--- src/rtl/hdc_ctrl_profiler.sv ---
// Per-channel ap_ctrl handshake profiler: transaction, busy, stall, wait and latency counters.
// Optional max-latency tracking is built when HDC_PROF_MAX_LAT_EN is defined.
module hdc_ctrl_profiler #(
  parameter int NUM_CH = 6,
  parameter int CNT_W  = 32
) (
  input  logic              ap_clk,
  input  logic              ap_rst_n,
  input  logic              prof_en,
  input  logic              prof_clear,
  input  logic [NUM_CH-1:0] ch_start,
  input  logic [NUM_CH-1:0] ch_done,
  input  logic [NUM_CH-1:0] ch_continue,
  input  logic [NUM_CH-1:0] ch_blk,
  input  logic              rd_req,
  input  logic [3:0]        rd_ch,
  input  logic [2:0]        rd_sel,
  output logic              rd_valid,
  output logic [CNT_W-1:0]  rd_data,
  output logic              any_busy
);

  typedef enum logic [1:0] {
    S_IDLE = 2'd0,
    S_BUSY = 2'd1,
    S_WAIT = 2'd2
  } st_e;

  localparam logic [CNT_W-1:0] MAX = '1;

  st_e              st_q    [NUM_CH];
  st_e              st_d    [NUM_CH];
  logic [CNT_W-1:0] txn_q   [NUM_CH];
  logic [CNT_W-1:0] txn_d   [NUM_CH];
  logic [CNT_W-1:0] busy_q  [NUM_CH];
  logic [CNT_W-1:0] busy_d  [NUM_CH];
  logic [CNT_W-1:0] stall_q [NUM_CH];
  logic [CNT_W-1:0] stall_d [NUM_CH];
  logic [CNT_W-1:0] wt_q    [NUM_CH];
  logic [CNT_W-1:0] wt_d    [NUM_CH];
  logic [CNT_W-1:0] acc_q   [NUM_CH];
  logic [CNT_W-1:0] acc_d   [NUM_CH];
  logic [CNT_W-1:0] last_q  [NUM_CH];
  logic [CNT_W-1:0] last_d  [NUM_CH];
  logic             ovf_q   [NUM_CH];
  logic             ovf_d   [NUM_CH];
  logic             spur_q  [NUM_CH];
  logic             spur_d  [NUM_CH];
`ifdef HDC_PROF_MAX_LAT_EN
  logic [CNT_W-1:0] max_q   [NUM_CH];
  logic [CNT_W-1:0] max_d   [NUM_CH];
`endif

  logic             rd_valid_q;
  logic             rd_valid_d;
  logic [CNT_W-1:0] rd_data_q;
  logic [CNT_W-1:0] rd_data_d;

  function automatic logic [CNT_W-1:0] sat_inc(input logic [CNT_W-1:0] v);
    return (v == MAX) ? v : v + 1'b1;
  endfunction

  always_comb begin
    logic             i_txn;
    logic             i_busy;
    logic             i_stall;
    logic             i_wt;
    logic             i_acc;
    logic             ld_acc;
    logic             ld_last;
    logic [CNT_W-1:0] lat;
    for (int i = 0; i < NUM_CH; i++) begin
      i_txn      = 1'b0;
      i_busy     = 1'b0;
      i_stall    = 1'b0;
      i_wt       = 1'b0;
      i_acc      = 1'b0;
      ld_acc     = 1'b0;
      ld_last    = 1'b0;
      lat        = '0;
      st_d[i]    = st_q[i];
      spur_d[i]  = spur_q[i];
      if (prof_en) begin
        unique case (st_q[i])
          S_IDLE: begin
            if (ch_start[i]) begin
              i_txn   = 1'b1;
              i_busy  = 1'b1;
              i_stall = ch_blk[i];
              ld_acc  = 1'b1;
              if (ch_done[i]) begin
                ld_last = 1'b1;
                lat     = CNT_W'(1);
                st_d[i] = ch_continue[i] ? S_IDLE : S_WAIT;
              end else begin
                st_d[i] = S_BUSY;
              end
            end else if (ch_done[i]) begin
              spur_d[i] = 1'b1;
            end
          end
          S_BUSY: begin
            i_busy  = 1'b1;
            i_stall = ch_blk[i];
            i_acc   = 1'b1;
            lat     = sat_inc(acc_q[i]);
            if (ch_done[i]) begin
              ld_last = 1'b1;
              st_d[i] = ch_continue[i] ? S_IDLE : S_WAIT;
            end
          end
          S_WAIT: begin
            i_wt = 1'b1;
            if (ch_continue[i]) st_d[i] = S_IDLE;
          end
          default: st_d[i] = S_IDLE;
        endcase
      end
      txn_d[i]   = i_txn   ? sat_inc(txn_q[i])   : txn_q[i];
      busy_d[i]  = i_busy  ? sat_inc(busy_q[i])  : busy_q[i];
      stall_d[i] = i_stall ? sat_inc(stall_q[i]) : stall_q[i];
      wt_d[i]    = i_wt    ? sat_inc(wt_q[i])    : wt_q[i];
      acc_d[i]   = ld_acc ? CNT_W'(1) : (i_acc ? lat : acc_q[i]);
      last_d[i]  = ld_last ? lat : last_q[i];
      ovf_d[i]   = ovf_q[i]
                 | (i_txn   && txn_q[i]   == MAX)
                 | (i_busy  && busy_q[i]  == MAX)
                 | (i_stall && stall_q[i] == MAX)
                 | (i_wt    && wt_q[i]    == MAX)
                 | (i_acc   && acc_q[i]   == MAX);
`ifdef HDC_PROF_MAX_LAT_EN
      max_d[i] = (ld_last && lat > max_q[i]) ? lat : max_q[i];
`endif
      // Clear wins over any counting decided above
      if (prof_clear) begin
        st_d[i]    = S_IDLE;
        txn_d[i]   = '0;
        busy_d[i]  = '0;
        stall_d[i] = '0;
        wt_d[i]    = '0;
        acc_d[i]   = '0;
        last_d[i]  = '0;
        ovf_d[i]   = 1'b0;
        spur_d[i]  = 1'b0;
`ifdef HDC_PROF_MAX_LAT_EN
        max_d[i]   = '0;
`endif
      end
    end
  end

  // Readout samples pre-update values, so a read alongside clear sees old data
  always_comb begin
    logic [CNT_W-1:0] v;
    v = '0;
    for (int i = 0; i < NUM_CH; i++) begin
      if (rd_ch == 4'(i)) begin
        case (rd_sel)
          3'd0: v = txn_q[i];
          3'd1: v = busy_q[i];
          3'd2: v = stall_q[i];
          3'd3: v = wt_q[i];
          3'd4: v = last_q[i];
`ifdef HDC_PROF_MAX_LAT_EN
          3'd5: v = max_q[i];
`else
          3'd5: v = '0;
`endif
          3'd6: v = {{(CNT_W-4){1'b0}}, st_q[i], ovf_q[i], spur_q[i]};
          default: v = '0;
        endcase
      end
    end
    rd_valid_d = rd_req;
    rd_data_d  = rd_req ? v : '0;
  end

  always_comb begin
    any_busy = 1'b0;
    for (int i = 0; i < NUM_CH; i++) begin
      if (st_q[i] != S_IDLE) any_busy = 1'b1;
    end
  end

  always_ff @(posedge ap_clk or negedge ap_rst_n) begin
    if (!ap_rst_n) begin
      for (int i = 0; i < NUM_CH; i++) begin
        st_q[i]    <= S_IDLE;
        txn_q[i]   <= '0;
        busy_q[i]  <= '0;
        stall_q[i] <= '0;
        wt_q[i]    <= '0;
        acc_q[i]   <= '0;
        last_q[i]  <= '0;
        ovf_q[i]   <= 1'b0;
        spur_q[i]  <= 1'b0;
`ifdef HDC_PROF_MAX_LAT_EN
        max_q[i]   <= '0;
`endif
      end
      rd_valid_q <= 1'b0;
      rd_data_q  <= '0;
    end else begin
      for (int i = 0; i < NUM_CH; i++) begin
        st_q[i]    <= st_d[i];
        txn_q[i]   <= txn_d[i];
        busy_q[i]  <= busy_d[i];
        stall_q[i] <= stall_d[i];
        wt_q[i]    <= wt_d[i];
        acc_q[i]   <= acc_d[i];
        last_q[i]  <= last_d[i];
        ovf_q[i]   <= ovf_d[i];
        spur_q[i]  <= spur_d[i];
`ifdef HDC_PROF_MAX_LAT_EN
        max_q[i]   <= max_d[i];
`endif
      end
      rd_valid_q <= rd_valid_d;
      rd_data_q  <= rd_data_d;
    end
  end

  assign rd_valid = rd_valid_q;
  assign rd_data  = rd_data_q;

endmodule

--- config.mk ---
export PLATFORM = asap7
export DESIGN_NAME = hdc_ctrl_profiler
export DESIGN_NICKNAME = d
export VERILOG_FILES = /design/src/rtl/hdc_ctrl_profiler.sv
export SDC_FILE = /design/constraint.sdc
export NUM_CORES = 2
export LEC_CHECK = 0
export BUFFER_PORTS_ARGS = -buffer_cell BUFx2_ASAP7_75t_R
export CORE_UTILIZATION = 55
export CORNER = WC
export CTS_CLUSTER_SIZE = 40
export DETAILED_ROUTE_END_ITERATION = 10
export GPL_TIMING_DRIVEN = 0
export PLACE_DENSITY = 0.73
export SYNTH_ARGS = -nofsm -noshare
export SYNTH_HDL_FRONTEND = slang
export SYNTH_SLANG_ARGS = --single-unit
--- constraint.sdc ---
# times in ps, capacitances in fF
create_clock -name ap_clk -period 990 [get_ports ap_clk]
set_input_delay 99 -clock ap_clk [delete_from_list [all_inputs] [get_ports ap_clk]]
set_output_delay 99 -clock ap_clk [all_outputs]
set_load 2 [all_outputs]
==> impl_metrics.json <==
{
  "status": "complete, no violations",
  "firstDrtPassIters": 7,
  "die_area_sq_um": 2164,
  "drcViolationCount": 0,
  "initial_core_util": 0.5534,
  "ys_warn_count": 1,
  "hold_violations": 0,
  "htree_levels": 3,
  "grt_pass1_vias": 73250,
  "drive_gt1_frac": 0.3000,
  "ys_ff_latch": 1209,
  "wl_m2_microns": 10620,
  "r2r_start": "stall_q[0]$_DFFE_PN0P_",
  "cp.arrival_ps": 913,
  "grt_overflow": 0,
  "min_period_ps": 795.6,
  "netlist_area_sq_um": 1090,
  "place_area_sq_um": 1169,
  "finalCritPeriodShare": 0.8036,
  "syn_inst": 7414,
  "clkSinkCount": 1209,
  "max_cap_viol_count": 0,
  "setup-violations-final": 0,
  "clk_latency_ps": 143,
  "antenna_cells": 0,
  "powerDensity_nw_per_um2": 1673,
  "drt-initial-drc-count": 3440,
  "ys_seq_area_frac": 0.4204,
  "avgViaCountPerCell": 9.977,
  "synth-async-reset-ratio": 1.000,
  "cp-startpoint": "prof_clear",
  "final_nets": 8825,
  "skew_ps": 16.95,
  "ant_nets": 0,
  "regArea_sq_um": 458.3,
  "critPathLaunchType": "primary input",
  "area_growth_pct": 10.90,
  "fillers": 9996,
  "synth_top_area_share": 0.4204,
  "highest_layer": "M7",
  "wl_per_cell_microns": 4.398,
  "hold_class": "primary input to flip-flop",
  "clock_path_buffers": 3,
  "vias": 92330,
  "fp.dieH_microns": 46.52,
  "m3WireLength_microns": 17830,
  "synth_commonest_cells": "DFFASRHQNx1 (1209), BUFx2 (619), INVx1 (538), OR3x1 (504), AND2x2 (440)",
  "grt_pass1_wl_microns": 53850,
  "ctsResizeCount": 0,
  "pin_count": 70,
  "place_inst": 9119,
  "ys.flop_type": "DFFASRHQNx1",
  "worstPathRequired_ps": 1107,
  "stdcell_count": 9254,
  "rows": 164,
  "rsz0062_at_grt": "no",
  "critical_path_class": "primary input to flip-flop",
  "yosysUniqueCellTypes": 44,
  "post-cts-setup-buffers": 0,
  "synth.area.top_cells": "DFFASRHQNx1 (42%), BUFx2 (4.1%), OR3x1 (4.0%)",
  "avgSynthCellArea_sq_um": 0.1471,
  "gp_congestion": 0.7764,
  "tritoncts": "built",
  "irDropWorstVdd_mv": 2.030,
  "yosysMostFrequentCell": "DFFASRHQNx1",
  "reg2reg_slack_ps": 300,
  "reg2regPathDepth": 8,
  "grt_usage": 0.2158,
  "die_w_microns": 46.52,
  "reg2reg_to": "stall_q[5]$_DFFE_PN0P_",
  "core_sq_um": 1970,
  "end_kind": "flip-flop",
  "port_buffers": 66,
  "clock.fmax_mhz": 1257,
  "hpwl_microns": 30360,
  "multiInputGateArea_sq_um": 561.4,
  "cp-endpoint": "txn_q[191]$_DFFE_PN0P_",
  "yosysTopAreaCell": "DFFASRHQNx1",
  "p_leak_nw": 12790,
  "cp_max_fo": 10,
  "m4_length_microns": 8981,
  "design_area_sq_um": 1209,
  "wirelength_microns": 40700,
  "cts_buffers": 74,
  "clock_tree.root_cell": "BUFx16f",
  "worst_pin_slew_ps": 309.1,
  "grt_max_degree": 71,
  "slew-limit-headroom": 0.03421,
  "slew_violations": 0,
  "clkTransAtPathRegs_ps": 21
}
[worst max-delay path, cell delays in order]
cell and delay [ps]:
BUFx2 55, BUFx2 110, BUFx2 130, BUFx2 115
BUFx2 140, BUFx2 151, AOI21x1 42
[registers in the layout (all words and copies together) (netlist names)]
register  flops
acc_q       192
busy_q      192
last_q      192
ovf_q         6
rd_data      32
rd_valid      1
spur_q        6
st_q         12
stall_q     192
txn_q       192
wt_q        192
[worst min path at each step]
stage	to	slack (ps)	startpoint	cells after the start
global placement	last_q[168]$_DFFE_PN0P_	84	last_q[168]$_DFFE_PN0P_	1
global route	st_q[0]$_DFFE_PN0P_	12	ch_done[5]	3
finish	st_q[0]$_DFFE_PN0P_	17	ch_done[5]	3
floorplan	acc_q[0]$_DFFE_PN0P_	71	ap_rst_n	0
detailed placement	last_q[168]$_DFFE_PN0P_	84	last_q[168]$_DFFE_PN0P_	1
CTS	st_q[0]$_DFFE_PN0P_	4	ch_done[5]	3
[repair_timing]
action                                  4_1_cts  5_1_grt
hold buffers                                  5        0
endpoints found under the setup margin        0        0
hold endpoints to repair                     28        0
[cells by family after synthesis]
family	after synthesis	synth area share
and+or+nand+nor	2627	0.2284
AOI/OAI and AO/OA	2055	0.2357
DFF	1209	0.4204
buffers and inverters	1177	0.06470
xor gates and xnor gates	345	0.05078
other	1	0.00004012
[per-layer routing]
metal,vias to the layer above,global-route usage
M1,28460,-
M2,49900,0.4384
M3,11530,0.3963
M4,2069,0.1513
M5,354,0.09143
M6,18,0.0009146
M7,-,0
[cell usage in the layout (no fill, tap or decap), types with 123 or more instances in the layout]
master,n
OR3x1,504
AND3x1,332
AO21x1,404
OR2x2,209
AOI21x1,123
OR5x1,132
NAND2x1,201
OA22x2,211
OAI21x1,334
XNOR2x2,228
OA21x2,190
DFFASRHQNx1,1209
OR4x1,361
OA211x2,171
TIEHIx1,1209
BUFx2,695
AND2x2,440
OAI22x1,191
NOR2x1,214
INVx1,538
[through the flow]
step	setup TNS, ps	worst slack [ps]	power [mW]	util	hold slack [ps]
floorplan	0	383.0	0.8220	-	70.75
global placement	-3721670	-3226	0.9125	0.5887	84.30
detailed placement	0	104.2	0.9226	0.5932	84.39
CTS	0	251.0	1.999	0.6136	3.503
global route	0	224.7	2.049	0.6136	11.81
finish	0	194.4	2.023	0.6136	17.03
[power breakdown]
part           leakage [nW]  switching, mW  internal [mW]
registers              2180        0.00991          0.628
clock network           857          0.434          0.664
logic                  9760          0.201         0.0729
total                 12800          0.645           1.37
[final cells by class]
| class | instances | share of cell area |
|---|---|---|
| plain buffers | 639 | 0.03888 |
| clock buffers | 103 | 0.03041 |
| clock inverters | 27 | 0.002629 |
| inverters | 538 | 0.01946 |
| multi-input cells | 5027 | 0.4643 |
| flip-flops and latches | 1209 | 0.3791 |
| well taps | 411 | 0.009912 |
| tie cells | 1209 | 0.04374 |
| repair buffers | 91 | 0.01160 |
Power figures use the tool's default switching activity.
